==> config.mk <==
export PLATFORM = ihp-sg13g2
export DESIGN_NAME = hex_line_sequencer
export DESIGN_NICKNAME = d
export VERILOG_FILES = /design/src/rtl/hex_line_sequencer.sv
export SDC_FILE = /design/constraint.sdc
export NUM_CORES = 1
export LEC_CHECK = 0
export BUFFER_PORTS_ARGS = -buffer_cell sg13g2_buf_2
export CAP_MARGIN = 20
export CELL_PAD_IN_SITES_DETAIL_PLACEMENT = 2
export CELL_PAD_IN_SITES_GLOBAL_PLACEMENT = 2
export CORE_MARGIN = 24
export CORE_UTILIZATION = 40
export DETAILED_ROUTE_END_ITERATION = 16
export PLACE_DENSITY = 0.87
export SYNTH_ARGS = -nofsm -noshare
export SYNTH_HDL_FRONTEND = slang
export SYNTH_SLANG_ARGS = --single-unit
==> constraint.sdc <==
create_clock -name i_clk -period 3.23 [get_ports i_clk]
set_input_delay 0.4845 -clock i_clk [delete_from_list [all_inputs] [get_ports i_clk]]
set_output_delay 0.4845 -clock i_clk [all_outputs]
set_load 0.01 [all_outputs]
==> src/rtl/hex_line_sequencer.sv <==
// ---------------------------------------------------------------------------
// hex_line_sequencer
//
// Bus master and byte sequencer that turns a 4*L-bit value into a printable
// text line. On an accepted start it writes the value into the character
// memory as L lowercase ASCII hex digits (one bus write of the whole word),
// then reads memory addresses 0..11 in order and hands each returned byte
// to a serial transmitter. The memory supplies the "0x" prefix and the
// "\n\r" suffix around the digits, so the transmitted line is
// "0x" + digits + "\n\r".
//
// Ports
//   i_clk, i_reset_n      clock (rising edge) and asynchronous active-low reset
//   i_start, i_value      line request (sampled in IDLE only) and value to print
//   o_busy                high while a line is in progress
//   o_done                one-cycle pulse after the final byte is taken
//   o_err                 one-cycle pulse when a bus transaction times out
//   o_cyc/o_stb/o_we      bus cycle, strobe and write enable
//   o_addr, o_data        bus address and write data
//   i_stall, i_ack,
//   i_data                bus stall, acknowledge and read data (valid with ack)
//   o_tx_stb, o_tx_data   transmit byte valid and byte
//   i_tx_busy             transmitter busy; a byte moves on stb && !busy
//
// Every output is a register. Outputs are decoded from the next state, so
// they change on the same edge as the state and show the state they belong
// to for the whole cycle.
// ---------------------------------------------------------------------------
module hex_line_sequencer #(
    parameter int L       = 8,
    parameter int W       = 8,
    parameter int TIMEOUT = 15
) (
    input  logic           i_clk,
    input  logic           i_reset_n,
    input  logic           i_start,
    input  logic [4*L-1:0] i_value,
    output logic           o_busy,
    output logic           o_done,
    output logic           o_err,
    output logic           o_cyc,
    output logic           o_stb,
    output logic           o_we,
    output logic [4:0]     o_addr,
    output logic [L*W-1:0] o_data,
    input  logic           i_stall,
    input  logic           i_ack,
    input  logic [W-1:0]   i_data,
    output logic           o_tx_stb,
    output logic [W-1:0]   o_tx_data,
    input  logic           i_tx_busy
);

    // Timeout counter only ever needs to hold 0..TIMEOUT-1.
    localparam int            CW         = $clog2(TIMEOUT);
    localparam logic [CW-1:0] TCNT_LIMIT = CW'(TIMEOUT - 1);

    // Twelve characters per line: "0x", eight digits, "\n\r".
    localparam logic [3:0]    LAST_INDEX = 4'd11;

    typedef enum logic [2:0] {
        S_IDLE,
        S_WRITE,
        S_WACK,
        S_GAP,
        S_READ,
        S_RACK,
        S_SEND,
        S_DONE
    } state_t;

    // -----------------------------------------------------------------------
    // State and datapath registers
    // -----------------------------------------------------------------------
    state_t           state_reg,   state_next;
    logic [3:0]       index_reg,   index_next;
    logic [4*L-1:0]   value_reg,   value_next;
    logic [CW-1:0]    tcnt_reg,    tcnt_next;
    logic [W-1:0]     tx_data_reg, tx_data_next;

    // Registered outputs
    logic             cyc_reg,     cyc_next;
    logic             stb_reg,     stb_next;
    logic             we_reg,      we_next;
    logic             busy_reg,    busy_next;
    logic             done_reg,    done_next;
    logic             err_reg,     err_next;
    logic             tx_stb_reg,  tx_stb_next;
    logic [4:0]       addr_reg,    addr_next;
    logic [L*W-1:0]   data_reg,    data_next;

    // Only an acknowledge in one of the two waiting states belongs to us;
    // anything else on i_ack is noise from the memory side.
    logic             ack_ok;
    logic             timeout_hit;

    // -----------------------------------------------------------------------
    // Hex encoding of the value being latched
    //
    // Built from value_next so that the write word is already correct in
    // the first WRITE cycle, the same edge that latches i_value. Byte 0
    // carries the most significant nibble so the digits read left to right
    // in address order.
    // -----------------------------------------------------------------------
    logic [L*W-1:0]   hex_word;

    for (genvar gi = 0; gi < L; gi++) begin : g_hex
        logic [3:0] nib;

        assign nib = value_next[4*(L-1-gi) +: 4];

        // 0-9 map onto '0'..'9'; 10-15 map onto 'a'..'f' ('a' - 10 = 8'h57).
        assign hex_word[W*gi +: W] = (nib < 4'd10) ? (W'(nib) + W'(8'h30))
                                                   : (W'(nib) + W'(8'h57));
    end

    // -----------------------------------------------------------------------
    // Next-state logic
    // -----------------------------------------------------------------------
    always_comb begin
        state_next   = state_reg;
        index_next   = index_reg;
        value_next   = value_reg;
        tcnt_next    = tcnt_reg;
        tx_data_next = tx_data_reg;
        err_next     = 1'b0;

        ack_ok      = i_ack && ((state_reg == S_WACK) || (state_reg == S_RACK));

        // An ack landing on the limit cycle still completes the transaction.
        timeout_hit = cyc_reg && !ack_ok && (tcnt_reg == TCNT_LIMIT);

        // The counter measures how long the bus has been held open without
        // an answer; it is cleared on every entry into WRITE or READ below.
        if (cyc_reg && !ack_ok) begin
            tcnt_next = tcnt_reg + 1'b1;
        end

        case (state_reg)
            S_IDLE: begin
                if (i_start) begin
                    value_next = i_value;
                    index_next = 4'd0;
                    tcnt_next  = '0;
                    state_next = S_WRITE;
                end
            end

            S_WRITE: begin
                if (!i_stall) begin
                    state_next = S_WACK;
                end
            end

            S_WACK: begin
                if (i_ack) begin
                    state_next = S_GAP;
                end
            end

            // Keeps cyc low for a cycle between the write and the first read.
            S_GAP: begin
                tcnt_next  = '0;
                state_next = S_READ;
            end

            S_READ: begin
                if (!i_stall) begin
                    state_next = S_RACK;
                end
            end

            S_RACK: begin
                if (i_ack) begin
                    tx_data_next = i_data;
                    state_next   = S_SEND;
                end
            end

            // The SEND cycle(s) also serve as the cyc-low gap before the
            // next read.
            S_SEND: begin
                if (!i_tx_busy) begin
                    if (index_reg == LAST_INDEX) begin
                        state_next = S_DONE;
                    end else begin
                        index_next = index_reg + 4'd1;
                        tcnt_next  = '0;
                        state_next = S_READ;
                    end
                end
            end

            S_DONE: begin
                state_next = S_IDLE;
            end

            default: begin
                state_next = S_IDLE;
            end
        endcase

        // Abort overrides whatever the state machine wanted to do.
        if (timeout_hit) begin
            state_next = S_IDLE;
            tcnt_next  = '0;
            err_next   = 1'b1;
        end
    end

    // -----------------------------------------------------------------------
    // Output decode from the next state
    // -----------------------------------------------------------------------
    always_comb begin
        cyc_next    = 1'b0;
        stb_next    = 1'b0;
        we_next     = 1'b0;
        busy_next   = 1'b1;
        done_next   = 1'b0;
        tx_stb_next = 1'b0;
        addr_next   = 5'd0;
        data_next   = '0;

        case (state_next)
            S_IDLE: begin
                busy_next = 1'b0;
            end

            S_WRITE: begin
                cyc_next  = 1'b1;
                stb_next  = 1'b1;
                we_next   = 1'b1;
                data_next = hex_word;
            end

            // Write enable stays up until the ack closes the write cycle.
            S_WACK: begin
                cyc_next = 1'b1;
                we_next  = 1'b1;
            end

            S_GAP: begin
                busy_next = 1'b1;
            end

            S_READ: begin
                cyc_next  = 1'b1;
                stb_next  = 1'b1;
                addr_next = {1'b0, index_next};
            end

            S_RACK: begin
                cyc_next = 1'b1;
            end

            S_SEND: begin
                tx_stb_next = 1'b1;
            end

            S_DONE: begin
                busy_next = 1'b0;
                done_next = 1'b1;
            end

            default: begin
                busy_next = 1'b0;
            end
        endcase
    end

    // -----------------------------------------------------------------------
    // Registers. Reset takes effect immediately so a line in flight drops
    // the bus and the transmit strobe without waiting for a clock edge.
    // -----------------------------------------------------------------------
    always_ff @(posedge i_clk or negedge i_reset_n) begin
        if (!i_reset_n) begin
            state_reg   <= S_IDLE;
            index_reg   <= 4'd0;
            value_reg   <= '0;
            tcnt_reg    <= '0;
            tx_data_reg <= '0;
            cyc_reg     <= 1'b0;
            stb_reg     <= 1'b0;
            we_reg      <= 1'b0;
            busy_reg    <= 1'b0;
            done_reg    <= 1'b0;
            err_reg     <= 1'b0;
            tx_stb_reg  <= 1'b0;
            addr_reg    <= 5'd0;
            data_reg    <= '0;
        end else begin
            state_reg   <= state_next;
            index_reg   <= index_next;
            value_reg   <= value_next;
            tcnt_reg    <= tcnt_next;
            tx_data_reg <= tx_data_next;
            cyc_reg     <= cyc_next;
            stb_reg     <= stb_next;
            we_reg      <= we_next;
            busy_reg    <= busy_next;
            done_reg    <= done_next;
            err_reg     <= err_next;
            tx_stb_reg  <= tx_stb_next;
            addr_reg    <= addr_next;
            data_reg    <= data_next;
        end
    end

    assign o_busy    = busy_reg;
    assign o_done    = done_reg;
    assign o_err     = err_reg;
    assign o_cyc     = cyc_reg;
    assign o_stb     = stb_reg;
    assign o_we      = we_reg;
    assign o_addr    = addr_reg;
    assign o_data    = data_reg;
    assign o_tx_stb  = tx_stb_reg;
    assign o_tx_data = tx_data_reg;

endmodule
==> results of run 1 <==
-- power by group through the flow --
stage	sequential (mW)	clock (mW)	combinational, mW
floorplan	2.71	0	1.37
global placement	2.70	0	1.78
detailed placement	2.71	0	1.86
CTS	2.70	1.14	1.89
global route	2.73	1.19	2.07
finish	2.69	1.12	1.88
-- path summary, 6_finish.rpt --
path,startpoint,to,slack (ps),depth (start not counted)
min reg2reg,o_tx_data[5]$_DFFE_PN0P_,o_tx_data[5]$_DFFE_PN0P_,320,1
max reg2reg,state_reg[2]$_DFF_PN0_,o_data[59]$_DFF_PN0_,990,8
max in group asynchronous,i_reset_n,value_reg[19]$_DFF_PN0_,2000,4
max,state_reg[2]$_DFF_PN0_,o_data[59]$_DFF_PN0_,990,8
min in group asynchronous,i_reset_n,o_addr[0]$_DFF_PN0_,430,1
min,o_tx_data[5]$_DFFE_PN0P_,o_tx_data[5]$_DFFE_PN0P_,320,1
-- cell type report --
class | count | area (um^2) | area share [%]
flip-flops and latches | 111 | 5438 | 47.32
multi-input cells | 319 | 3563 | 31.01
repair buffers | 176 | 1495 | 13.01
clock buffers | 17 | 749.3 | 6.521
inverters | 32 | 174.2 | 1.516
tie cells | 9 | 65.32 | 0.5685
clock inverters | 1 | 5.443 | 0.04737
-- metal layers --
metal / share of wire, % / vias up / routed length (um) / track usage, %
Metal1: - / 2175 / - / -
Metal5: 0 / - / 0 / 0
Metal4: 1.2 / 0 / 275 / 0
Metal3: 43 / 42 / 10270 / 11.54
Metal2: 56 / 2051 / 13330 / 19.57
-- cell families after synthesis --
| group | after synthesis | share of synthesized area [%] |
|---|---|---|
| xor gates and xnor gates | 12 | 1.758 |
| buffers and inverters | 85 | 9.066 |
| and+or+nand+nor | 181 | 18.70 |
| DFF | 111 | 54.89 |
| other | 1 | 0.07326 |
| muxes | 21 | 3.846 |
| AOI/OAI and AO/OA | 105 | 11.67 |
-- worst max-delay path, cell delays in order, from the launching register on --
cell and delay (ps):
dfrbpq_1 250, buf_1 160, nand2b_2 120, o21ai_1 200, a21o_2 230, o21ai_1 500
buf_1 280, buf_1 260, nor4_1 100
-- per-stage QoR --
step	hold slack [ps]	setup slack, ps	std cells	cell area, um^2	util (%)
after global placement	308.3	1093	647	10740	45.24
final	321.5	990.0	665	11490	48.42
after floorplan	291.5	1731	524	9965	-
after global routing	335.4	837.3	665	11490	48.42
after detailed placement	312.6	983.7	647	10740	45.24
after CTS	322.4	1012	665	11490	48.42
-- synthesized netlist by cell type --
cell / n
a21oi_2: 3
and3_1: 19
buf_8: 9
and2_1: 1
nand2_1: 29
a21o_2: 1
o21ai_1: 23
nand3b_1: 10
nor2b_2: 1
nand2_2: 1
mux2_1: 21
or3_1: 1
nor2_2: 1
nand2b_2: 1
nand2b_1: 17
xnor2_1: 12
nand4_1: 1
a21o_1: 11
buf_4: 8
buf_16: 3
nand3_1: 18
nor4_2: 1
buf_2: 11
a21oi_1: 41
dfrbpq_1: 111
a221oi_1: 26
inv_1: 32
and4_1: 9
nor2b_1: 5
nor2_1: 20
nor4_1: 15
tielo: 1
nor3_2: 12
or2_1: 12
nor3_1: 7
buf_1: 22
==> flow_summary.toml, run 1 <==
[outcome]
status = "finished, violations left"
failed_checks = "fanout limit"

[floorplanning]
core_mm2 = 0.02373
floorplan.rows = 40
die-height_um = 205.4
start_util_pct = 41.74
dieArea_mm2 = 0.04218
nWellTaps = 0
die_w_um = 205.4
num_io_pins = 130

[critical_path]
cp_data_arrival_time_ps = 2410
critPathMaxFanout = 8
start_kind = "flop"
crit_required_ps = 3400
end_kind = "flop"
critPathKind = "flop to flop"

[placement]
port_buffers = 120
hpwlAfterDp_mm = 18.84
place.gp.congestion = 0.5584

[sta]
max_freq_ghz = 0.4464
finalClockSkew_ps = 7.301
hold_viol_final = 0
setup_tns_ps = 0
maxSlewHeadroom_pct = 74.98
slew_viol_final = 0
rsz0062_at_grt = "no"
finalCritPeriodShare_pct = 69.35
drv_fanout = 1
setup_viol = 0
post-route-min-period_ps = 2240
worstMarginPinSlew_ps = 627.2

[logic_synthesis]
synth_top_area_share_pct = 54.89
ys_seq_area_share_pct = 54.89
syn-cell-area_mm2 = 0.009907
synth_cells = 516
synth_warnings = 1
ys_types = 36
postSynthAreaPerCell_um2 = 19.20
ys_seq_elements = 111
yosysTopAreaCell = "dfrbpq_1"
synth_area_leaders = "dfrbpq_1 55%, mux2_1 3.8%, a221oi_1 3.8%, a21oi_1 3.8%, and3_1 2.4%"

[clocking]
post_cts_resized = 0
clock_latency_ps = 300
cts_hold_buffers = 0
path_clk_slew_ps = 30
cts.sinks = 111
cts_buffers = 17
cts_max_level = 4
postCtsSetupRepairBufs = 0
clk_path_buf_depth = 2
root_buffer = "buf_8"
cts_tree = "built"

[grt]
antenna_found_initial = 0
grtUsageTotal_pct = 7.560
grt_overflow = 0
grt_pass1_vias = 4780
grt_pass1_wl_mm = 35.73
grt_max_degree = 17

[finish]
antennaDiodeCount = 0
largest_reg_flops = 49
syn2layout_area_growth_pct = 15.99
fin_nets = 712
nFillCells = 1493
layout_common_cells = "120 x buf_2, 111 x dfrbpq_1, 56 x buf_1, 41 x a21oi_1, 33 x inv_1"
drive_above_1_share_pct = 23.76
mostFrequentLayoutCell = "buf_2"

[pwr]
netSwitchingFraction_pct = 29.40
power_density_mw_per_mm2 = 495.2
peakVddDrop_v = 0.003882
finalPower_mw = 5.690
power_frac_comb_pct = 33.0
p_sw_mw = 1.673
p_leak_nw = 816.2
clkPwrFrac_pct = 19.7
seqPwrFrac_pct = 47.4
intPower_mw = 4.017

[detailed_routing]
vias = 4268
drc = 0
wl_per_cell_um = 35.90
drtAntennaViolNets = 0
totalWireLength_mm = 23.87
drt-pass1-iter-count = 4
viasPerCell = 6.418
drt_iter0_drc = 165

[worst_hold_path]
hold_class = "flop to flop"

[flow_run]
drv_cap = 0
(Power assumes the default switching activity.)
==> run 2: changes to the inputs <==
--- a/config.mk
+++ b/config.mk
@@ -10,9 +10,9 @@
 export CELL_PAD_IN_SITES_DETAIL_PLACEMENT = 2
 export CELL_PAD_IN_SITES_GLOBAL_PLACEMENT = 2
 export CORE_MARGIN = 24
-export CORE_UTILIZATION = 40
+export CORE_UTILIZATION = 37
 export DETAILED_ROUTE_END_ITERATION = 16
-export PLACE_DENSITY = 0.87
+export PLACE_DENSITY = 0.82
 export SYNTH_ARGS = -nofsm -noshare
 export SYNTH_HDL_FRONTEND = slang
 export SYNTH_SLANG_ARGS = --single-unit
==> constraint.sdc (replaced) <==
create_clock -name i_clk -period 2.2 [get_ports i_clk]
set_input_delay 0.33 -clock i_clk [delete_from_list [all_inputs] [get_ports i_clk]]
set_output_delay 0.33 -clock i_clk [all_outputs]
set_load 0.01 [all_outputs]
==> run 2 against run 1 <==
  * The run still ends with fanout limit unresolved
  * Wire length about the same
  * Clock power rose by 48%
  * Register-to-register slack lost 680 ps
  * Via count increased by 1.8%
  * Hold slack lost 110 ps
  * Utilization is 3.7 points lower
==> flow_summary.toml, run 2 (synthesis results as in run 1) <==
[pwr]
p_leak_nw = 949.9
power_density_mw_per_mm2 = 723.0
peakVddDrop_v = 0.006969

[detailed_routing]
drt_iter0_drc = 217
drtAntennaViolNets = 0
viasPerCell = 6.418
totalWireLength_mm = 23.87
drt-pass1-iter-count = 4
wl_per_cell_um = 35.26
vias = 4345
drc = 0

[sta]
finalCritPeriodShare_pct = 85.70
max_freq_ghz = 0.5304
maxSlewHeadroom_pct = 78.61
hold_viol_final = 0
setup_viol = 0
rsz0062_at_grt = "no"
post-route-min-period_ps = 1885
drv_fanout = 1
worstMarginPinSlew_ps = 536.3
finalClockSkew_ps = 4.231
slew_viol_final = 0
setup_tns_ps = 0

[grt]
busiest_layer = "Metal2"
use_metal3_pct = 11.39
antenna_found_initial = 0
grt_max_degree = 17
gr-usage-metal2_pct = 18.05
grtUsageTotal_pct = 7.219
grt_overflow = 0
grt_pass1_wl_mm = 36.35
grt_pass1_vias = 4803
grt_use_metal4_pct = 0.1661

[placement]
hpwlAfterDp_mm = 19.00
port_buffers = 120
place.gp.congestion = 0.5560

[finish]
post-route-util_pct = 44.70
antennaDiodeCount = 0
drive_above_1_share_pct = 23.63
layout_common_cells = "122 x buf_2, 111 x dfrbpq_1, 66 x buf_1, 41 x a21oi_1, 33 x inv_1"
fin_nets = 724
mostFrequentLayoutCell = "buf_2"
largest_reg_flops = 49
syn2layout_area_growth_pct = 16.90

[clocking]
cts_buffers = 17
clk_path_buf_depth = 2
root_buffer = "buf_8"
clock_latency_ps = 300
postCtsSetupRepairBufs = 0
path_clk_slew_ps = 30
cts.sinks = 111
cts_hold_buffers = 0
cts_tree = "built"
post_cts_resized = 0
cts_max_level = 4

[critical_path]
timing.rr.start = "state_reg[0]$_DFF_PN0_"
critPathKind = "flop to flop"
rr_endpoint = "o_data[16]$_DFF_PN0_"
cp_data_arrival_time_ps = 2050
start_kind = "flop"
critPathMaxFanout = 8
r2r_slack_ps = 310
end_kind = "flop"
crit_required_ps = 2370
r2r_cells = 8

[worst_hold_path]
min_from = "i_data[4]"
hold_class = "input pin to flop"
whs_path_depth = 2
hold_path_end = "o_tx_data[4]$_DFFE_PN0P_"

[floorplanning]
die_w_um = 211.6
floorplan.rows = 42
die-height_um = 211.6
core_mm2 = 0.02591
start_util_pct = 38.24
dieArea_mm2 = 0.04479
nWellTaps = 0
num_io_pins = 130

[outcome]
status = "finished, violations left"
failed_checks = "fanout limit"

[flow_run]
drv_cap = 0
[run 2: changes by cell type in the layout (fill, tap and decap cells not counted), sizes merged]
cell	delta
buf	+12
[run 2: through the flow]
stage	area, um^2	worst slack, ps	std cells	power, mW	hold slack [ps]
6_report	11580	314.5	677	8.374	215.6
5_1_grt	11580	146.4	677	8.850	185.1
4_1_cts	11580	313.7	677	8.454	189.0
3_5_place_dp	10830	312.8	659	6.752	309.3
3_3_place_gp	10830	359.9	659	6.641	306.3
2_1_floorplan	9965	855.1	524	6.001	291.5
[run 2: worst max path at each step]
| stage | endpoint | cells after the start | slack (ps) | from |
|---|---|---|---|---|
| 2_1_floorplan | o_stb$_DFF_PN0_ | 9 | 860 | i_ack |
| 3_3_place_gp | o_data[60]$_DFF_PN0_ | 8 | 360 | state_reg[1]$_DFF_PN0_ |
| 3_5_place_dp | o_data[16]$_DFF_PN0_ | 7 | 310 | i_start |
| 4_1_cts | o_data[28]$_DFF_PN0_ | 8 | 310 | state_reg[1]$_DFF_PN0_ |
| 5_1_grt | o_data[16]$_DFF_PN0_ | 8 | 150 | state_reg[0]$_DFF_PN0_ |
| 6_report | o_data[16]$_DFF_PN0_ | 8 | 310 | state_reg[0]$_DFF_PN0_ |
[run 2: power by group]
part,total (mW),switching [mW],internal [mW]
sequential,3.94,0.203,3.74
combinational,2.77,1.68,1.09
clock,1.66,0.568,1.09
total,8.37,2.45,5.92
[run 2: cell type report]
| class | count | area, um^2 |
|---|---|---|
| sequential | 111 | 5438 |
| multi-input combinational | 319 | 3563 |
| timing repair buffer | 188 | 1586 |
| tie | 9 | 65.32 |
| fill | 1649 | 14330 |
| clock buffer | 17 | 749.3 |
| clock inverter | 1 | 5.443 |
| inverter | 32 | 174.2 |
[run 2: critical path: stages, from the launching register on]
cell,delay [ps]
dfrbpq_1,250
buf_1,170
or2_1,200
buf_1,170
buf_1,240
o21ai_1,160
a221oi_1,330
xnor2_1,140
nor3_1,80
[run 2: per-layer routing]
metal | routed length (um) | vias up
Metal3 | 10810 | 58
Metal2 | 12740 | 2085
Metal1 | - | 2202
Metal4 | 318 | 0
Metal5 | 0 | -
